This design was run with a modified .lib file in place of the original IHP SG13G2 PDK's. Gate delays, capacitances and power were changed (see the excerpt below), so these are not the results of the original IHP SG13G2. The PDK's .lef, .gds and wire RC files are unchanged.

--- src/rtl/if_fetch_pkg.sv ---
// if_fetch_pkg: shared widths, PC constants and buffer entry type for the fetch stage.
// Revision 1.0
`default_nettype none

package if_fetch_pkg;

  localparam int XLEN       = 32;
  localparam int INST_WIDTH = 32;

  localparam logic [XLEN-1:0] PC_STEP          = XLEN'(4);
  localparam logic [XLEN-1:0] RESET_PC_DEFAULT = '0;

  typedef struct packed {
    logic [INST_WIDTH-1:0] inst;
    logic [XLEN-1:0]       pc;
  } fetch_entry_t;

  function automatic logic [XLEN-1:0] word_align(input logic [XLEN-1:0] a);
    return {a[XLEN-1:2], 2'b00};
  endfunction

endpackage

`default_nettype wire

--- src/rtl/if_fetch_fifo.sv ---
// if_fetch_fifo: synchronous instruction buffer with push/pop/flush, count and head outputs.
// Revision 1.0
`default_nettype none

module if_fetch_fifo
  import if_fetch_pkg::*;
#(
  parameter int DEPTH = 2,
  parameter int CNT_W = $clog2(DEPTH + 1)
) (
  input  logic               clk,
  input  logic               rst_n,
  input  logic               i_push,
  input  fetch_entry_t       i_data,
  input  logic               i_pop,
  input  logic               i_flush,
  output logic [CNT_W-1:0]   o_count,
  output fetch_entry_t       o_head
);

  localparam int c_PTR_W = (DEPTH > 1) ? $clog2(DEPTH) : 1;

  fetch_entry_t            r_mem [DEPTH];
  logic [c_PTR_W-1:0]      r_wr_ptr;
  logic [c_PTR_W-1:0]      r_rd_ptr;
  logic [CNT_W-1:0]        r_count;
  logic                    w_do_pop;
  logic                    w_do_push;

  // A pop in the same cycle frees the slot a full-buffer push needs.
  assign w_do_pop  = i_pop & (r_count != '0);
  assign w_do_push = i_push & ((r_count < CNT_W'(DEPTH)) | w_do_pop);

  function automatic logic [c_PTR_W-1:0] ptr_inc(input logic [c_PTR_W-1:0] p);
    return (p == c_PTR_W'(DEPTH - 1)) ? '0 : p + c_PTR_W'(1);
  endfunction

  always_ff @(posedge clk or negedge rst_n) begin
    if (!rst_n) begin
      r_wr_ptr <= '0;
      r_rd_ptr <= '0;
      r_count  <= '0;
    end else if (i_flush) begin
      r_wr_ptr <= '0;
      r_rd_ptr <= '0;
      r_count  <= '0;
    end else begin
      if (w_do_push) r_wr_ptr <= ptr_inc(r_wr_ptr);
      if (w_do_pop)  r_rd_ptr <= ptr_inc(r_rd_ptr);
      unique case ({w_do_push, w_do_pop})
        2'b10:   r_count <= r_count + CNT_W'(1);
        2'b01:   r_count <= r_count - CNT_W'(1);
        default: r_count <= r_count;
      endcase
    end
  end

  always_ff @(posedge clk) begin
    if (w_do_push && !i_flush) r_mem[r_wr_ptr] <= i_data;
  end

  assign o_count = r_count;
  assign o_head  = r_mem[r_rd_ptr];

endmodule

`default_nettype wire

--- src/rtl/if_fetch.sv ---
// if_fetch: fetch PC, credit-limited imem req/gnt/rvalid interface, redirect kill tracking.
// Revision 1.0
`default_nettype none

module if_fetch
  import if_fetch_pkg::*;
#(
  parameter logic [XLEN-1:0] RESET_PC   = RESET_PC_DEFAULT,
  parameter int              FIFO_DEPTH = 2
) (
  input  logic                  clk,
  input  logic                  rst,
  output logic                  imem_req,
  output logic [XLEN-1:0]       imem_addr,
  input  logic                  imem_gnt,
  input  logic                  imem_rvalid,
  input  logic [XLEN-1:0]       imem_rdata,
  input  logic                  redirect,
  input  logic [XLEN-1:0]       redirect_pc,
  output logic                  inst_valid,
  input  logic                  inst_ready,
  output logic [INST_WIDTH-1:0] instruction,
  output logic [XLEN-1:0]       inst_pc
);

  localparam int c_CNT_W = $clog2(FIFO_DEPTH + 1);

  logic [XLEN-1:0]    r_fetch_pc;
  logic [XLEN-1:0]    r_resp_pc;
  logic [c_CNT_W-1:0] r_out_cnt;
  logic [c_CNT_W-1:0] r_kill_cnt;

  logic [c_CNT_W-1:0] w_fifo_count;
  logic [c_CNT_W:0]   w_pending;
  logic [c_CNT_W:0]   w_kill_redir;
  logic [c_CNT_W+1:0] w_used;
  logic               w_gnt_hs;
  logic               w_rsp;
  logic               w_rsp_keep;
  fetch_entry_t       w_push_data;
  fetch_entry_t       w_head;

  assign w_pending = {1'b0, r_out_cnt} + {1'b0, r_kill_cnt};
  assign w_used    = {2'b00, w_fifo_count} + {1'b0, w_pending};

  // Killed words still occupy credit until they come back.
  assign imem_req  = rst & ~redirect & (w_used < (c_CNT_W + 2)'(FIFO_DEPTH));
  assign imem_addr = r_fetch_pc;

  assign w_gnt_hs     = imem_req & imem_gnt;
  assign w_rsp        = imem_rvalid & (w_pending != '0);
  assign w_rsp_keep   = w_rsp & (r_kill_cnt == '0);
  assign w_kill_redir = w_pending - (c_CNT_W + 1)'(w_rsp);
  assign w_push_data  = '{inst: imem_rdata, pc: r_resp_pc};

  always_ff @(posedge clk or negedge rst) begin
    if (!rst) begin
      r_fetch_pc <= RESET_PC;
      r_resp_pc  <= RESET_PC;
      r_out_cnt  <= '0;
      r_kill_cnt <= '0;
    end else if (redirect) begin
      r_fetch_pc <= word_align(redirect_pc);
      r_resp_pc  <= word_align(redirect_pc);
      r_out_cnt  <= '0;
      r_kill_cnt <= w_kill_redir[c_CNT_W-1:0];
    end else begin
      if (w_gnt_hs)   r_fetch_pc <= r_fetch_pc + PC_STEP;
      if (w_rsp_keep) r_resp_pc  <= r_resp_pc + PC_STEP;
      if (w_rsp && r_kill_cnt != '0) r_kill_cnt <= r_kill_cnt - c_CNT_W'(1);
      unique case ({w_gnt_hs, w_rsp_keep})
        2'b10:   r_out_cnt <= r_out_cnt + c_CNT_W'(1);
        2'b01:   r_out_cnt <= r_out_cnt - c_CNT_W'(1);
        default: r_out_cnt <= r_out_cnt;
      endcase
    end
  end

  if_fetch_fifo #(
    .DEPTH (FIFO_DEPTH),
    .CNT_W (c_CNT_W)
  ) u_fifo (
    .clk     (clk),
    .rst_n   (rst),
    .i_push  (w_rsp_keep & ~redirect),
    .i_data  (w_push_data),
    .i_pop   (inst_valid & inst_ready & ~redirect),
    .i_flush (redirect),
    .o_count (w_fifo_count),
    .o_head  (w_head)
  );

  assign inst_valid  = (w_fifo_count != '0);
  assign instruction = inst_valid ? w_head.inst : '0;
  assign inst_pc     = inst_valid ? w_head.pc   : '0;

`ifndef SYNTHESIS
  a_rvalid_needs_pending: assert property (@(posedge clk) disable iff (!rst)
    imem_rvalid |-> (w_pending != '0));
`endif

endmodule

`default_nettype wire

--- config.mk ---
export PLATFORM = ihp-sg13g2
export DESIGN_NAME = if_fetch
export DESIGN_NICKNAME = d
export VERILOG_FILES = /design/src/rtl/if_fetch_pkg.sv /design/src/rtl/if_fetch_fifo.sv /design/src/rtl/if_fetch.sv
export SDC_FILE = /design/constraint.sdc
export NUM_CORES = 1
export LEC_CHECK = 0
export ABC_AREA = 0
export BUFFER_PORTS_ARGS = -buffer_cell sg13g2_buf_4
export CORE_MARGIN = 24
export CORE_UTILIZATION = 62
export CTS_BUF_LIST = sg13g2_buf_16
export CTS_CLUSTER_SIZE = 6
export DETAILED_ROUTE_END_ITERATION = 8
export LIB_FILES = /design/modified/sg13g2_stdcell_typ_1p20V_25C.lib
export PLACE_DENSITY = 0.88
export SYNTH_ARGS = -nofsm -noshare
export SYNTH_HDL_FRONTEND = slang
export SYNTH_HIERARCHICAL = 1
export SYNTH_SLANG_ARGS = --single-unit
--- constraint.sdc ---
create_clock -name clk -period 3.4 [get_ports clk]
set_clock_uncertainty 0.05 [all_clocks]
set_input_delay 0.51 -clock clk [delete_from_list [all_inputs] [get_ports clk]]
set_output_delay 0.51 -clock clk [all_outputs]
set_load 0.005 [all_outputs]
--- ihp-sg13g2_excerpts/config.mk ---
# Excerpt of ihp-sg13g2/config.mk
# A value set with ?= is a default, which the design's own settings replace.
export DONT_USE_CELLS += \
sg13g2_lgcp_1 \
sg13g2_sighold \
sg13g2_slgcp_1 \
sg13g2_dfrbp_2
export IO_PLACER_V ?= Metal2
export IO_PLACER_H ?= Metal3
export CORE_MARGIN ?= 17.5
export PLACE_DENSITY ?= 0.65
export MIN_ROUTING_LAYER    ?= Metal2
export MAX_ROUTING_LAYER    ?= Metal5
--- ihp-sg13g2_excerpts/tech.lef ---
# Excerpt of ihp-sg13g2/lef/sg13g2_tech.lef
LAYER Metal1
  TYPE ROUTING ;
  DIRECTION HORIZONTAL ;
  PITCH 0.42 ;
  WIDTH 0.16 ;
END Metal1
LAYER Metal2
  TYPE ROUTING ;
  DIRECTION VERTICAL ;
  PITCH 0.48 ;
  WIDTH 0.20 ;
END Metal2
LAYER Metal3
  TYPE ROUTING ;
  DIRECTION HORIZONTAL ;
  PITCH 0.42 ;
  WIDTH 0.20 ;
END Metal3
LAYER Metal4
  TYPE ROUTING ;
  DIRECTION VERTICAL ;
  PITCH 0.48 ;
  WIDTH 0.20 ;
END Metal4
LAYER Metal5
  TYPE ROUTING ;
  DIRECTION HORIZONTAL ;
  PITCH 0.42 ;
  WIDTH 0.20 ;
END Metal5
# Excerpt of ihp-sg13g2/lef/sg13g2_stdcell.lef
SITE CoreSite
  CLASS CORE ;
  SIZE 0.48 BY 3.78 ;
END CoreSite
--- ihp-sg13g2_excerpts/setRC.tcl ---
# Excerpt of ihp-sg13g2/setRC.tcl
# Resistance in kohm and capacitance in pF, per um of wire. Final timing uses extracted values instead.
set_layer_rc -layer Metal2 -resistance 2.53519E-03 -capacitance 1.69121E-04
set_layer_rc -layer Metal3 -resistance 1.54329E-03 -capacitance 1.82832E-04
set_layer_rc -layer Metal4 -resistance 6.31424E-04 -capacitance 1.66454E-04
set_layer_rc -layer Metal5 -resistance 6.84051E-04 -capacitance 8.57431E-05
set_wire_rc -signal -resistance 2.07259E-03 -capacitance 1.73072E-04
set_wire_rc -clock -resistance 2.48603E-03 -capacitance 1.44812E-04
--- ihp-sg13g2_excerpts/modified/cells.lib ---
/* modified .lib: these are not the original PDK's values */
/* An excerpt, not the whole library; the values are the modified ones that the flow read. Cells:
   for some kinds of gate, the type with the most instances after synthesis of run 1. Some cells of
   the worst setup path after layout of run 1 are included. Delay tables are given for some arcs of
   that path, cut to the rows and columns near its slews and loads. Of an arc's conditions, only
   those that set its delay on the path are kept. The other tables are samples, cut to their first
   index points. Other cells, attributes and tables are omitted. */
/* /design/modified/sg13g2_stdcell_typ_1p20V_25C.lib (modified) */
library (sg13g2_stdcell_typ_1p20V_25C) {
  delay_model : table_lookup;
  capacitive_load_unit (1,pf);
  leakage_power_unit : "1pW";
  time_unit : "1ns";
  voltage_unit : "1V";
  nom_voltage : 1.2;
  power_lut_template (POWER_7x7ds1) {
    variable_1 : input_transition_time;
    variable_2 : total_output_net_capacitance;
  }
  lu_table_template (TIMING_DELAY_7x7ds1) {
    variable_1 : input_net_transition;
    variable_2 : total_output_net_capacitance;
  }
  power_lut_template (passive_POWER_7x1ds1) {
    variable_1 : input_transition_time;
  }
  cell (sg13g2_a21oi_1) {
    area : 9.072;
    cell_leakage_power : 58.3833;
    pin (Y) {
      direction : "output";
      function : "!((A1*A2)+B1)";
      timing () {
        related_pin : "A1";
        timing_sense : negative_unate;
        timing_type : combinational;
        cell_rise (TIMING_DELAY_7x7ds1) {
          index_1 ("0.0186, 0.0966, 0.174");
          index_2 ("0.001, 0.0234, 0.039");
          values ( \
            "0.0670816, 0.255545, 0.384292", \
            "0.103886, 0.301962, 0.431315", \
            "0.124033, 0.340986, 0.471986" \
          );
        }
      }
    }
    pin (A1) {
      direction : "input";
      capacitance : 0.00229058;
      rise_capacitance : 0.0022693;
      fall_capacitance : 0.00231186;
    }
    pin (A2) {
      direction : "input";
      capacitance : 0.00231761;
      rise_capacitance : 0.00235282;
      fall_capacitance : 0.0022824;
    }
    pin (B1) {
      direction : "input";
      capacitance : 0.0021875;
      rise_capacitance : 0.00224109;
      fall_capacitance : 0.00213392;
    }
  }
  cell (sg13g2_and2_1) {
    area : 9.072;
    cell_leakage_power : 85.3182;
    pin (X) {
      direction : "output";
      function : "(A*B)";
      timing () {
        related_pin : "B";
        timing_sense : positive_unate;
        timing_type : combinational;
        cell_rise (TIMING_DELAY_7x7ds1) {
          index_1 ("0.174, 0.3294");
          index_2 ("0.001, 0.0234, 0.039");
          values ( \
            "0.174461, 0.27504, 0.337098", \
            "0.217635, 0.321798, 0.383745" \
          );
        }
      }
      internal_power () {
        related_pin : "B";
        rise_power (POWER_7x7ds1) {
          index_1 ("0.0186, 0.0966");
          index_2 ("0.001, 0.0234, 0.039");
          values ( \
            "0.011681, 0.0122827, 0.0122862", \
            "0.0113125, 0.0118511, 0.0119951" \
          );
        }
      }
    }
    pin (A) {
      direction : "input";
      capacitance : 0.00211032;
      rise_capacitance : 0.00211183;
      fall_capacitance : 0.00210881;
    }
    pin (B) {
      direction : "input";
      capacitance : 0.00210498;
      rise_capacitance : 0.00214928;
      fall_capacitance : 0.00206067;
    }
  }
  cell (sg13g2_buf_1) {
    area : 7.2576;
    cell_leakage_power : 54.0553;
    pin (X) {
      direction : "output";
      function : "A";
      timing () {
        related_pin : "A";
        timing_sense : positive_unate;
        timing_type : combinational;
        cell_rise (TIMING_DELAY_7x7ds1) {
          index_1 ("0.0186, 0.0966, 0.174");
          index_2 ("0.001, 0.0234, 0.039, 0.0648");
          values ( \
            "0.0482099, 0.111856, 0.154124, 0.223894", \
            "0.0804851, 0.144751, 0.187089, 0.256749", \
            "0.100674, 0.165656, 0.207913, 0.277691" \
          );
        }
      }
    }
    pin (A) {
      direction : "input";
      capacitance : 0.00230866;
      rise_capacitance : 0.00233858;
      fall_capacitance : 0.00227873;
    }
  }
  cell (sg13g2_dfrbpq_1) {
    area : 48.9888;
    cell_leakage_power : 204.206;
    pin (Q) {
      direction : "output";
      function : "IQ";
      timing () {
        related_pin : "CLK";
        timing_sense : non_unate;
        timing_type : rising_edge;
        cell_rise (TIMING_DELAY_7x7ds1) {
          index_1 ("0.0186, 0.0966");
          index_2 ("0.001, 0.0234");
          values ( \
            "0.189138, 0.268083", \
            "0.234598, 0.314239" \
          );
        }
      }
    }
    pin (CLK) {
      direction : "input";
      capacitance : 0.00265889;
      rise_capacitance : 0.00285058;
      fall_capacitance : 0.00243526;
      internal_power () {
        rise_power (passive_POWER_7x1ds1) {
          index_1 ("0.0186, 0.0966");
          values ( \
            "0.0117096, 0.0113001" \
          );
        }
      }
    }
    pin (D) {
      direction : "input";
      capacitance : 0.00136284;
      rise_capacitance : 0.00135315;
      fall_capacitance : 0.00137253;
    }
    pin (RESET_B) {
      direction : "input";
      capacitance : 0.00488319;
      rise_capacitance : 0.00489273;
      fall_capacitance : 0.00487524;
    }
    ff (IQ,IQN) {
      clear : "RESET_B'";
      clocked_on : "CLK";
      next_state : "D";
    }
  }
  cell (sg13g2_inv_1) {
    area : 5.4432;
    cell_leakage_power : 25.2013;
    pin (Y) {
      direction : "output";
      function : "!(A)";
      timing () {
        related_pin : "A";
        timing_sense : negative_unate;
        timing_type : combinational;
        cell_fall (TIMING_DELAY_7x7ds1) {
          index_1 ("0.0966, 0.174");
          index_2 ("0.001, 0.0234");
          values ( \
            "0.0539705, 0.160276", \
            "0.0685532, 0.206577" \
          );
        }
      }
    }
    pin (A) {
      direction : "input";
      capacitance : 0.00309685;
      rise_capacitance : 0.00315274;
      fall_capacitance : 0.00304097;
    }
  }
  cell (sg13g2_mux2_1) {
    area : 18.144;
    cell_leakage_power : 162.584;
    pin (X) {
      direction : "output";
      function : "(!S*A0)+(S*A1)";
      timing () {
        related_pin : "S";
        timing_sense : negative_unate;
        timing_type : combinational;
        when : "(A0 * !A1)";
        cell_fall (TIMING_DELAY_7x7ds1) {
          index_1 ("0.0966, 0.174, 0.3294");
          index_2 ("0.001, 0.0234");
          values ( \
            "0.309586, 0.428395", \
            "0.347879, 0.466475", \
            "0.402808, 0.521573" \
          );
        }
      }
      internal_power () {
        related_pin : "S";
        rise_power (POWER_7x7ds1) {
          index_1 ("0.0186, 0.0966");
          index_2 ("0.001, 0.0234, 0.039");
          values ( \
            "0.0104383, 0.010876, 0.0109076", \
            "0.0103332, 0.0107487, 0.0108159" \
          );
        }
      }
    }
    pin (A0) {
      direction : "input";
      capacitance : 0.00300299;
      rise_capacitance : 0.00304885;
      fall_capacitance : 0.00295713;
    }
    pin (A1) {
      direction : "input";
      capacitance : 0.00311538;
      rise_capacitance : 0.00316105;
      fall_capacitance : 0.00306971;
    }
    pin (S) {
      direction : "input";
      capacitance : 0.00545433;
      rise_capacitance : 0.00550432;
      fall_capacitance : 0.00540435;
    }
  }
  cell (sg13g2_nand2_1) {
    area : 7.2576;
    cell_leakage_power : 40.6228;
    pin (Y) {
      direction : "output";
      function : "!(A*B)";
    }
    pin (A) {
      direction : "input";
      capacitance : 0.00213559;
      rise_capacitance : 0.00216645;
      fall_capacitance : 0.00210472;
    }
    pin (B) {
      direction : "input";
      capacitance : 0.00220381;
      rise_capacitance : 0.00229106;
      fall_capacitance : 0.00211655;
    }
  }
  cell (sg13g2_nand2b_1) {
    area : 9.072;
    pin (Y) {
      direction : "output";
      function : "!(!A_N*B)";
      timing () {
        related_pin : "B";
        timing_sense : negative_unate;
        timing_type : combinational;
        cell_fall (TIMING_DELAY_7x7ds1) {
          index_1 ("0.0186, 0.0966, 0.174");
          index_2 ("0.0234, 0.039");
          values ( \
            "0.136481, 0.202356", \
            "0.173005, 0.239832", \
            "0.204796, 0.274953" \
          );
        }
      }
    }
    pin (A_N) {
      direction : "input";
      capacitance : 0.00165921;
      rise_capacitance : 0.00168135;
      fall_capacitance : 0.00163707;
    }
    pin (B) {
      direction : "input";
      capacitance : 0.00223877;
      rise_capacitance : 0.00232635;
      fall_capacitance : 0.00215121;
    }
  }
  cell (sg13g2_nor2_1) {
    area : 7.2576;
    cell_leakage_power : 29.0232;
    pin (Y) {
      direction : "output";
      function : "!(A+B)";
    }
    pin (A) {
      direction : "input";
      capacitance : 0.00228051;
      rise_capacitance : 0.00225914;
      fall_capacitance : 0.00230189;
    }
    pin (B) {
      direction : "input";
      capacitance : 0.00218929;
      rise_capacitance : 0.00224458;
      fall_capacitance : 0.00213401;
    }
  }
  cell (sg13g2_nor3_2) {
    area : 16.3296;
    pin (Y) {
      direction : "output";
      function : "!(A+B+C)";
      timing () {
        related_pin : "C";
        timing_sense : negative_unate;
        timing_type : combinational;
        cell_rise (TIMING_DELAY_7x7ds1) {
          index_1 ("0.174, 0.3294, 0.6408");
          index_2 ("0.001, 0.0468, 0.078");
          values ( \
            "0.084629, 0.316582, 0.455854", \
            "0.104422, 0.376536, 0.520034", \
            "0.133025, 0.474607, 0.63799" \
          );
        }
      }
    }
    pin (A) {
      direction : "input";
      capacitance : 0.00431977;
      rise_capacitance : 0.00427043;
      fall_capacitance : 0.0043691;
    }
    pin (B) {
      direction : "input";
      capacitance : 0.00431385;
      rise_capacitance : 0.00431261;
      fall_capacitance : 0.00431508;
    }
    pin (C) {
      direction : "input";
      capacitance : 0.00417889;
      rise_capacitance : 0.00430736;
      fall_capacitance : 0.0040504;
    }
  }
  cell (sg13g2_nor4_2) {
    area : 21.7728;
    pin (Y) {
      direction : "output";
      function : "!(A+B+C+D)";
      timing () {
        related_pin : "B";
        timing_sense : negative_unate;
        timing_type : combinational;
        cell_rise (TIMING_DELAY_7x7ds1) {
          index_1 ("0.0966, 0.174");
          index_2 ("0.001, 0.0468, 0.078");
          values ( \
            "0.13309, 0.411987, 0.598719", \
            "0.149767, 0.433433, 0.62056" \
          );
        }
      }
    }
    pin (A) {
      direction : "input";
      capacitance : 0.00431916;
      rise_capacitance : 0.00426926;
      fall_capacitance : 0.00436905;
    }
    pin (B) {
      direction : "input";
      capacitance : 0.00428787;
      rise_capacitance : 0.00427486;
      fall_capacitance : 0.00430088;
    }
    pin (C) {
      direction : "input";
      capacitance : 0.00425404;
      rise_capacitance : 0.00427511;
      fall_capacitance : 0.00423298;
    }
    pin (D) {
      direction : "input";
      capacitance : 0.00415048;
      rise_capacitance : 0.00428901;
      fall_capacitance : 0.00401194;
    }
  }
  cell (sg13g2_o21ai_1) {
    area : 9.072;
    cell_leakage_power : 60.7872;
    pin (Y) {
      direction : "output";
      function : "!((A1+A2)*B1)";
      timing () {
        related_pin : "A1";
        timing_sense : negative_unate;
        timing_type : combinational;
        cell_rise (TIMING_DELAY_7x7ds1) {
          index_1 ("0.0186, 0.0966");
          index_2 ("0.001, 0.0234");
          values ( \
            "0.0875624, 0.292951", \
            "0.124906, 0.335402" \
          );
        }
      }
    }
    pin (A1) {
      direction : "input";
      capacitance : 0.00276467;
      rise_capacitance : 0.00284063;
      fall_capacitance : 0.00268871;
    }
    pin (A2) {
      direction : "input";
      capacitance : 0.00273929;
      rise_capacitance : 0.00289258;
      fall_capacitance : 0.002586;
    }
    pin (B1) {
      direction : "input";
      capacitance : 0.0026319;
      rise_capacitance : 0.00270569;
      fall_capacitance : 0.0025581;
    }
  }
  cell (sg13g2_or4_1) {
    area : 14.5152;
    cell_leakage_power : 80.6709;
    pin (X) {
      direction : "output";
      function : "(A+B+C+D)";
      timing () {
        related_pin : "A";
        timing_sense : positive_unate;
        timing_type : combinational;
        cell_rise (TIMING_DELAY_7x7ds1) {
          index_1 ("0.0186, 0.0966, 0.174");
          index_2 ("0.001, 0.0234");
          values ( \
            "0.079709, 0.161885", \
            "0.130543, 0.212539", \
            "0.165671, 0.249124" \
          );
        }
      }
    }
    pin (A) {
      direction : "input";
      capacitance : 0.0024067;
      rise_capacitance : 0.00241895;
      fall_capacitance : 0.00239445;
    }
    pin (B) {
      direction : "input";
      capacitance : 0.00232235;
      rise_capacitance : 0.00235499;
      fall_capacitance : 0.00228972;
    }
    pin (C) {
      direction : "input";
      capacitance : 0.00229188;
      rise_capacitance : 0.00233929;
      fall_capacitance : 0.00224448;
    }
    pin (D) {
      direction : "input";
      capacitance : 0.00221553;
      rise_capacitance : 0.00231251;
      fall_capacitance : 0.00211855;
    }
  }
  cell (sg13g2_tiehi) {
    area : 7.2576;
    cell_leakage_power : 38.3236;
    pin (L_HI) {
      direction : "output";
      function : "1";
    }
  }
  cell (sg13g2_xnor2_1) {
    area : 14.5152;
    cell_leakage_power : 138.285;
    pin (Y) {
      direction : "output";
      function : "!(A^B)";
      timing () {
        related_pin : "A";
        timing_sense : non_unate;
        timing_type : combinational;
        cell_rise (TIMING_DELAY_7x7ds1) {
          index_1 ("0.0186, 0.0966");
          index_2 ("0.001, 0.0234, 0.039");
          values ( \
            "0.0805062, 0.275894, 0.408994", \
            "0.121268, 0.323503, 0.457141" \
          );
        }
      }
    }
    pin (A) {
      direction : "input";
      capacitance : 0.00466609;
      rise_capacitance : 0.00469363;
      fall_capacitance : 0.00463854;
    }
    pin (B) {
      direction : "input";
      capacitance : 0.0042233;
      rise_capacitance : 0.00424098;
      fall_capacitance : 0.00420562;
    }
  }
}
Results with the modified .lib:
; Use of the excerpt's cells after synthesis of run 1
[synth_cells_by_type]
columns = lib_cell, n, area_um2
row1 = mux2_1, 201, 3646.9
row2 = dfrbpq_1, 196, 9601.8
row3 = and2_1, 71, 644.1
row4 = o21ai_1, 59, 535.2
row5 = nand2_1, 59, 428.2
row6 = inv_1, 27, 147.0
row7 = buf_1, 26, 188.7
row8 = nor2_1, 21, 152.4
row9 = xnor2_1, 20, 290.3
row10 = a21oi_1, 19, 172.4
row11 = nor4_2, 15, 326.6
row12 = nand2b_1, 6, 54.4
row13 = nor3_2, 4, 65.3
row14 = or4_1, 4, 58.1
row15 = tiehi, 1, 7.3
row16 = other types (22), 192, 2610.4
row17 = total, 921, 18929.1

; Cell delays on the worst setup path of the routed design of run 1
; With extracted wires. A load is pins plus wire; the timer also models wire resistance, so a delay can differ from the table's value at that load.
[layout_path_start]
path_kind = input-to-reg
input_arrival_ns = 0.5100
[layout_arcs]
columns = lib_cell, arc, edges, wire_delay_in_ns, input_slew_ns, fanout, output_load_pF, arc_delay_ns
row1 = buf_4, A to X, rise to rise, 0.0002, 0.0004, 6, 0.0201, 0.0743
row2 = nand2b_1, B to Y, rise to fall, 0.0002, 0.0344, 7, 0.0294, 0.1690
row3 = nor3_2, C to Y, fall to rise, 0.0003, 0.1808, 5, 0.0243, 0.2042
row4 = and2_1, B to X, rise to rise, 0.0002, 0.1982, 5, 0.0175, 0.2558
row5 = inv_1, A to Y, rise to fall, 0.0002, 0.1197, 3, 0.0155, 0.1332
row6 = nor4_2, B to Y, fall to rise, 0.0001, 0.1017, 3, 0.0125, 0.2040
row7 = buf_4, A to X, rise to rise, 0.0001, 0.1644, 8, 0.0475, 0.1719
row8 = buf_1, A to X, rise to rise, 0.0018, 0.0643, 4, 0.0198, 0.1207
row9 = buf_1, A to X, rise to rise, 0.0002, 0.0857, 7, 0.0552, 0.2253
row10 = mux2_1, S to X, rise to fall, 0.0018, 0.2223, 1, 0.0036, 0.3788
[layout_capture]
arrival_time_ns = 2.4523
required_ns = 3.4719
path_slack_ns = 1.0195

Results with the modified .lib:
==> impl_metrics.toml, run 1 <==
[critical_path]
worst-path-buf-inv = 5
slowest_stage = "mux2_1"
slowest_delay_ns = 0.38
worstReg2RegEnd = "u_fifo/r_mem[0][56]"
worstReg2RegStart = "r_kill_cnt[0]"
r2r_slack_ns = 1.02
worstSetupPathType = "input pin to flop"
critPathArrivalTime_ns = 2.45
cp_cell_sequence = "buf_4, nand2b_1, nor3_2, and2_1, inv_1, nor4_2, buf_4, buf_1, buf_1, mux2_1"
r2r_cells = 9
critical_path.top_delay_family = "simple AND/OR/NAND/NOR gates"
endpoint_kind = "flop"
cp_max_fo = 8
crit_path_start_kind = "input pin"
cp.required_ns = 3.47

[sta]
fmax_ghz = 0.420
relSlewSlack_pct = 84.0
fin_setup_tns_ns = 0
rsz0062_at_grt = "false"
drv_fanout = 1
hold_viol = 0
setup_viol = 0
period_share_pct = 70.0
slew_viol_final = 0
fin_crit_ns = 2.38
worst_pin_slew_ns = 0.401

[clock_network]
cts.htree.levels = 5
cts_buffers = 49
ctsHoldBuffers = 0
cts_tree = "done"
clockBufferDepth = 3
root_buffer = "buf_16"
clk_latency_ns = 0.28
clk_pin_slew_worst_paths_ns = 0.02
cts_resized = 0
numClockSinks = 196
post-cts-setup-buffer-count = 0

[synthesis]
synthDistinctLibCells = 37
yosysWarnings = 4
synth_flop_cell = "dfrbpq_1"
syn_inst = 921
ys_seq_area_share_pct = 50.7
ys_ff_latch = 196
syn_avg_cell_area_um2 = 20.6
synth_area_mm2 = 0.0189

[cells_and_area]
final_util_pct = 80.4
num_antenna_cells = 0
area.growth.synth_to_final_pct = 26.3
layout.nets = 1347
layout-drive-gt1-share_pct = 18.7
final_cell_mix = "201 x mux2_1, 196 x dfrbpq_1, 164 x buf_4"
final_common_cell = "mux2_1"

[placed_design]
hpwlAfterDp_mm = 27.8
gp_congestion = 0.536
port_buffers = 163

[detailed_routing]
wl_metal3_mm = 16.2
vias_per_cell = 5.98
drc_errors = 0
routed_wl_mm = 37.4
via_count = 7643
highest_layer = "Metal5"
first_pass_iters = 5
wl_metal2_mm = 20.1
wl_metal4_um = 994
drtAntennaViolNets = 0
avgRoutedWirePerCell_um = 29.2
drt_iter0_drc = 519

[global_route]
grt_pass1_wl_mm = 57.6
antenna_found_initial = 0
grt_pass1_vias = 7874
grt-ovfl-total = 0
grt_usage_pct = 10.2
grt_max_degree = 17

[power_and_ir_drop]
power.total_mw = 8.91
peakVddDrop_mv = 6.71
p_leak_nw = 328
powerDensity_mw_per_mm2 = 373

[min_path]
min_to = "u_fifo/r_rd_ptr"
hold-path-cell-count = 2
hold_class = "input pin to flop"
hold_start = "redirect"

[status]
status = "finished, violations left"
failed_checks = "fanout limit"

[floorplan]
core-area_mm2 = 0.0297
die-area_mm2 = 0.0496
die_h_um = 223
nWellTaps = 0
io_pins = 168
rows = 45
start_util_pct = 63.7
fp.dieW_um = 223

[flow_run]
max_cap_violations = 0
-- cell type report --
cell class / instances / area [µm²]
Fill cell: 1057 / 5810
Multi-Input combinational cell: 626 / 7980
Sequential cell: 196 / 9600
Tie cell: 134 / 973
Clock buffer: 49 / 2220
Inverter: 27 / 147
Timing Repair Buffer: 243 / 2960
Clock inverter: 4 / 21.8
-- where the power goes --
group / switching [mW] / internal (mW)
sequential: 0.196 / 3.92
combinational: 0.264 / 0.574
clock: 0.816 / 3.14
total: 1.28 / 7.63
-- stage by stage --
stage | hold slack [ns] | cell area [µm²] | worst slack (ns) | std cells
floorplan | 0.316 | 19900 | 1.42 | 1053
global route | 0.330 | 23900 | 0.838 | 1279
global placement | 0.348 | 21700 | 0.789 | 1226
detailed placement | 0.365 | 21700 | 0.781 | 1226
CTS | 0.329 | 23900 | 1.00 | 1279
finish | 0.355 | 23900 | 1.02 | 1279
-- synth_stat cells (9+ instances only) --
library cell / n / area [µm²]
mux2_1: 201 / 3650
dfrbpq_1: 196 / 9600
and2_1: 71 / 644
nand2_1: 59 / 428
o21ai_1: 59 / 535
nand3_1: 31 / 281
nand4_1: 30 / 327
inv_1: 27 / 147
buf_1: 26 / 189
nor2_1: 21 / 152
xnor2_1: 20 / 290
a21oi_1: 19 / 172
buf_2: 16 / 145
nor4_2: 15 / 327
xor2_1: 14 / 203
a22oi_1: 13 / 141
nor3_1: 13 / 118
buf_16: 12 / 544
nor2b_1: 9 / 81.6
-- worst max-delay path by stage --
stage	startpoint	end	depth (start not counted)
floorplan	redirect	u_fifo/r_mem[1][10]	9
global placement	imem_rvalid	u_fifo/r_mem[0][57]	10
detailed placement	imem_rvalid	u_fifo/r_mem[0][56]	10
CTS	r_kill_cnt[0]	u_fifo/r_mem[0][56]	9
global route	r_kill_cnt[0]	u_fifo/r_mem[0][51]	9
finish	imem_rvalid	u_fifo/r_mem[0][56]	10
-- per-layer routing --
metal,up-vias,track usage (%)
Metal1,3971,-
Metal2,3484,26.7
Metal3,186,15.3
Metal4,2,0
Metal5,-,0
-- kinds of logic after synthesis --
family | after synthesis | synth area share, %
DFF | 196 | 50.7
other | 2 | 0.0767
and+or+nand+nor | 298 | 15.7
buffers and inverters | 97 | 7.03
AOI/OAI and AO/OA | 93 | 4.63
muxes | 201 | 19.3
xor gates and xnor gates | 34 | 2.61
-- registers in the layout, summed over array words and instances (netlist names) --
| register | cells |
|---|---|
| r_out_cnt | 2 |
| u_fifo/r_wr_ptr | 1 |
| r_resp_pc | 30 |
| imem_addr | 30 |
| u_fifo/r_mem | 128 |
| r_kill_cnt | 2 |
| u_fifo/o_count | 2 |
| u_fifo/r_rd_ptr | 1 |
-- worst reg2reg max path: stages (launching register included) --
cell	delay (ns)
dfrbpq_1	0.25
nand2b_1	0.22
nor3_2	0.20
and2_1	0.26
inv_1	0.13
nor4_2	0.20
buf_4	0.17
buf_1	0.12
buf_1	0.23
mux2_1	0.38
No activity file was read; power rests on OpenSTA's default activity.
==> run 2, diff against run 1 <==
--- a/config.mk
+++ b/config.mk
@@ -5,15 +5,15 @@
 export SDC_FILE = /design/constraint.sdc
 export NUM_CORES = 1
 export LEC_CHECK = 0
-export ABC_AREA = 0
+export ABC_AREA = 1
 export BUFFER_PORTS_ARGS = -buffer_cell sg13g2_buf_4
 export CORE_MARGIN = 24
-export CORE_UTILIZATION = 62
+export CORE_UTILIZATION = 52
 export CTS_BUF_LIST = sg13g2_buf_16
 export CTS_CLUSTER_SIZE = 6
 export DETAILED_ROUTE_END_ITERATION = 8
 export LIB_FILES = /design/modified/sg13g2_stdcell_typ_1p20V_25C.lib
-export PLACE_DENSITY = 0.88
+export PLACE_DENSITY = 0.78
 export SYNTH_ARGS = -nofsm -noshare
 export SYNTH_HDL_FRONTEND = slang
 export SYNTH_HIERARCHICAL = 1
==> constraint.sdc (replaced) <==
create_clock -name clk -period 2.15 [get_ports clk]
set_clock_uncertainty 0.05 [all_clocks]
set_input_delay 0.3225 -clock clk [delete_from_list [all_inputs] [get_ports clk]]
set_output_delay 0.3225 -clock clk [all_outputs]
set_load 0.005 [all_outputs]
Results with the modified .lib:
==> impl_metrics.toml, run 2 <==
[status]
status = "finished, violations left"
failed_checks = "fanout limit, setup timing"

[synthesis]
synthDistinctLibCells = 32
synth_common_cells = "229 x nand2_1, 196 x dfrbpq_1, 155 x o21ai_1"
synth.most_common_cell = "nand2_1"
ys_top_cells_by_area = "dfrbpq_1 52%, nand2_1 8.9%, o21ai_1 7.5%"
synth_comb_area_leader = "simple AND/OR/NAND/NOR gates"
synth_top_area_cell = "dfrbpq_1"
yosysWarnings = 4
syn_avg_cell_area_um2 = 16.0
yosysTopAreaCellShare_pct = 51.5
yosys.area_share.xor_xnor_pct = 1.09
synth_area_mm2 = 0.0186
synthMuxAreaShare_pct = 6.23
syn_inst = 1166
yosys.area_share.simple_pct = 20.5
synth_flop_cell = "dfrbpq_1"
ys_ff_latch = 196
synth_compound_area_share_pct = 11.4
ys_seq_area_share_pct = 51.5

[sta]
drv_fanout = 1
worst_hold_slack_ns = 0.182
period_share_pct = 107
setup_viol = 12
worst_slack_ns = -0.160
rsz0062_at_grt = "true"
fmax_ghz = 0.433
hold_viol = 0
worst_pin_slew_ns = 0.259
fin_crit_ns = 2.31
relSlewSlack_pct = 89.7
slew_viol_final = 0

[critical_path]
crit_path_start_kind = "flop"
worstSetupPathType = "flop to flop"
cp_max_fo = 3
critPathArrivalTime_ns = 2.38
cp.required_ns = 2.22
r2r_cells = 15
endpoint_kind = "flop"

[clock_network]
root_buffer = "buf_16"
numClockSinks = 196
cts_buffers = 49
clk_pin_slew_worst_paths_ns = 0.02
cts.htree.levels = 5
clk_latency_ns = 0.28
clockBufferDepth = 3
cts_tree = "done"

[power_and_ir_drop]
power_frac_comb_pct = 17.3
powerDensity_mw_per_mm2 = 659
power.total_mw = 16.2
power.switching_mw = 2.75
clockPowerShare_pct = 38.5
p_leak_nw = 492
switching_share_pct = 16.9
p_int_mw = 13.5
p_seq_share_pct = 44.2
peakVddDrop_mv = 23.2

[cells_and_area]
layout.nets = 1686
final_util_pct = 70.3
num_antenna_cells = 0
largest_register_ffs = 128
final_cells = 1618
layout-drive-gt1-share_pct = 16.4
top_register = "u_fifo/r_mem"
final_cell_area_mm2 = 0.0246
final_cell_mix = "224 x nand2_1, 194 x dfrbpq_1, 168 x buf_4"
area.growth.synth_to_final_pct = 32.1
final_common_cell = "nand2_1"

[global_route]
grt_usage_pct = 9.03
grt_pass1_vias = 9309
grt_pass1_wl_mm = 60.0
antenna_found_initial = 0
grt-ovfl-total = 0
grt_max_degree = 17

[detailed_routing]
drtAntennaViolNets = 0
drt_iter0_drc = 422
vias_per_cell = 5.53
first_pass_iters = 5
drc_errors = 0
via_count = 8948
routed_wl_mm = 38.1
avgRoutedWirePerCell_um = 23.5

[min_path]
hold_class = "input pin to flop"
hold-path-cell-count = 2

[floorplan]
rows = 49
fp.dieW_um = 237
core-area_mm2 = 0.0350
start_util_pct = 53.2
die-area_mm2 = 0.0563
nWellTaps = 0
io_pins = 168
die_h_um = 237

[placed_design]
hpwlAfterDp_mm = 28.9
dp.cells = 1530
placed_cell_area_mm2 = 0.0221
port_buffers = 163
gp_congestion = 0.541

[flow_run]
max_cap_violations = 0
## run 2: area by class of cell
cell class	count	area (µm²)
Fill cell	1592	10400
Sequential cell	196	9610
Multi-Input combinational cell	761	7350
Timing Repair Buffer	335	3690
Clock buffer	49	2220
Tie cell	132	958
Inverter	141	784
Clock inverter	4	21.8
## run 2: worst max-delay path, cell delays in order (launching register included)
cell	delay (ns)
dfrbpq_2	0.23
inv_2	0.05
nor3_2	0.10
nand4_1	0.15
nor3_2	0.11
nand4_1	0.19
nor3_2	0.13
nand4_1	0.12
buf_2	0.11
nor3_2	0.11
nand4_1	0.17
nor3_2	0.17
nand3_1	0.21
nor2b_1	0.11
nor2_1	0.05
o21ai_1	0.09
## run 2: kinds of logic (layout without fill, tap and decap cells)
logic type / count (synthesis) / after routing
AOI/OAI and AO/OA: 222 / 222
and+or+nand+nor: 461 / 461
xor gates and xnor gates: 14 / 14
other: 2 / 132
muxes: 64 / 64
DFF: 196 / 196
buffers and inverters: 207 / 529
## run 2: worst paths after layout
kind	start	slack (ns)	to
setup / recovery	r_resp_pc[4]	-0.16	r_resp_pc[29]
hold / removal	imem_rvalid	0.18	r_kill_cnt[0]
setup reg to reg	r_resp_pc[4]	-0.16	r_resp_pc[29]
hold reg to reg	u_fifo/r_mem[1][15]	0.29	u_fifo/r_mem[1][15]
max in group asynchronous	rst	0.92	imem_addr[28]
min in group asynchronous	rst	0.41	imem_addr[22]
## run 2: through the flow
step | worst slack [ns] | TNS [ns]
after CTS | -0.0769 | -0.446
after global routing | -0.381 | -4.23
after global placement | -0.0341 | -0.157
final | -0.160 | -0.949
after detailed placement | -0.161 | -1.07
after floorplan | 0.0339 | 0
## run 2: timing repair
action / CTS / global route
pin swaps: 8 / 18
hold buffers: 0 / 0
setup endpoints to repair: 13 / 33
setup buffers: 36 / 14
cloned: 0 / 0
gates resized for setup: 10 / 11
## run 2: metal layers
layer | up-vias | GRT usage [%] | wire [µm]
Metal1 | 4739 | - | -
Metal2 | 4010 | 21.7 | 19300
Metal4 | 2 | 0.0782 | 992
Metal3 | 197 | 15.0 | 17800
Metal5 | - | 0 | 0
## run 2: power groups by stage
stage / registers, mW / clock network, mW / logic [mW]
after floorplan: 7.07 / 0 / 1.74
after global placement: 7.16 / 0 / 2.71
after detailed placement: 7.20 / 0 / 2.78
after CTS: 7.18 / 6.28 / 2.81
after global routing: 7.27 / 6.43 / 3.10
final: 7.18 / 6.25 / 2.80
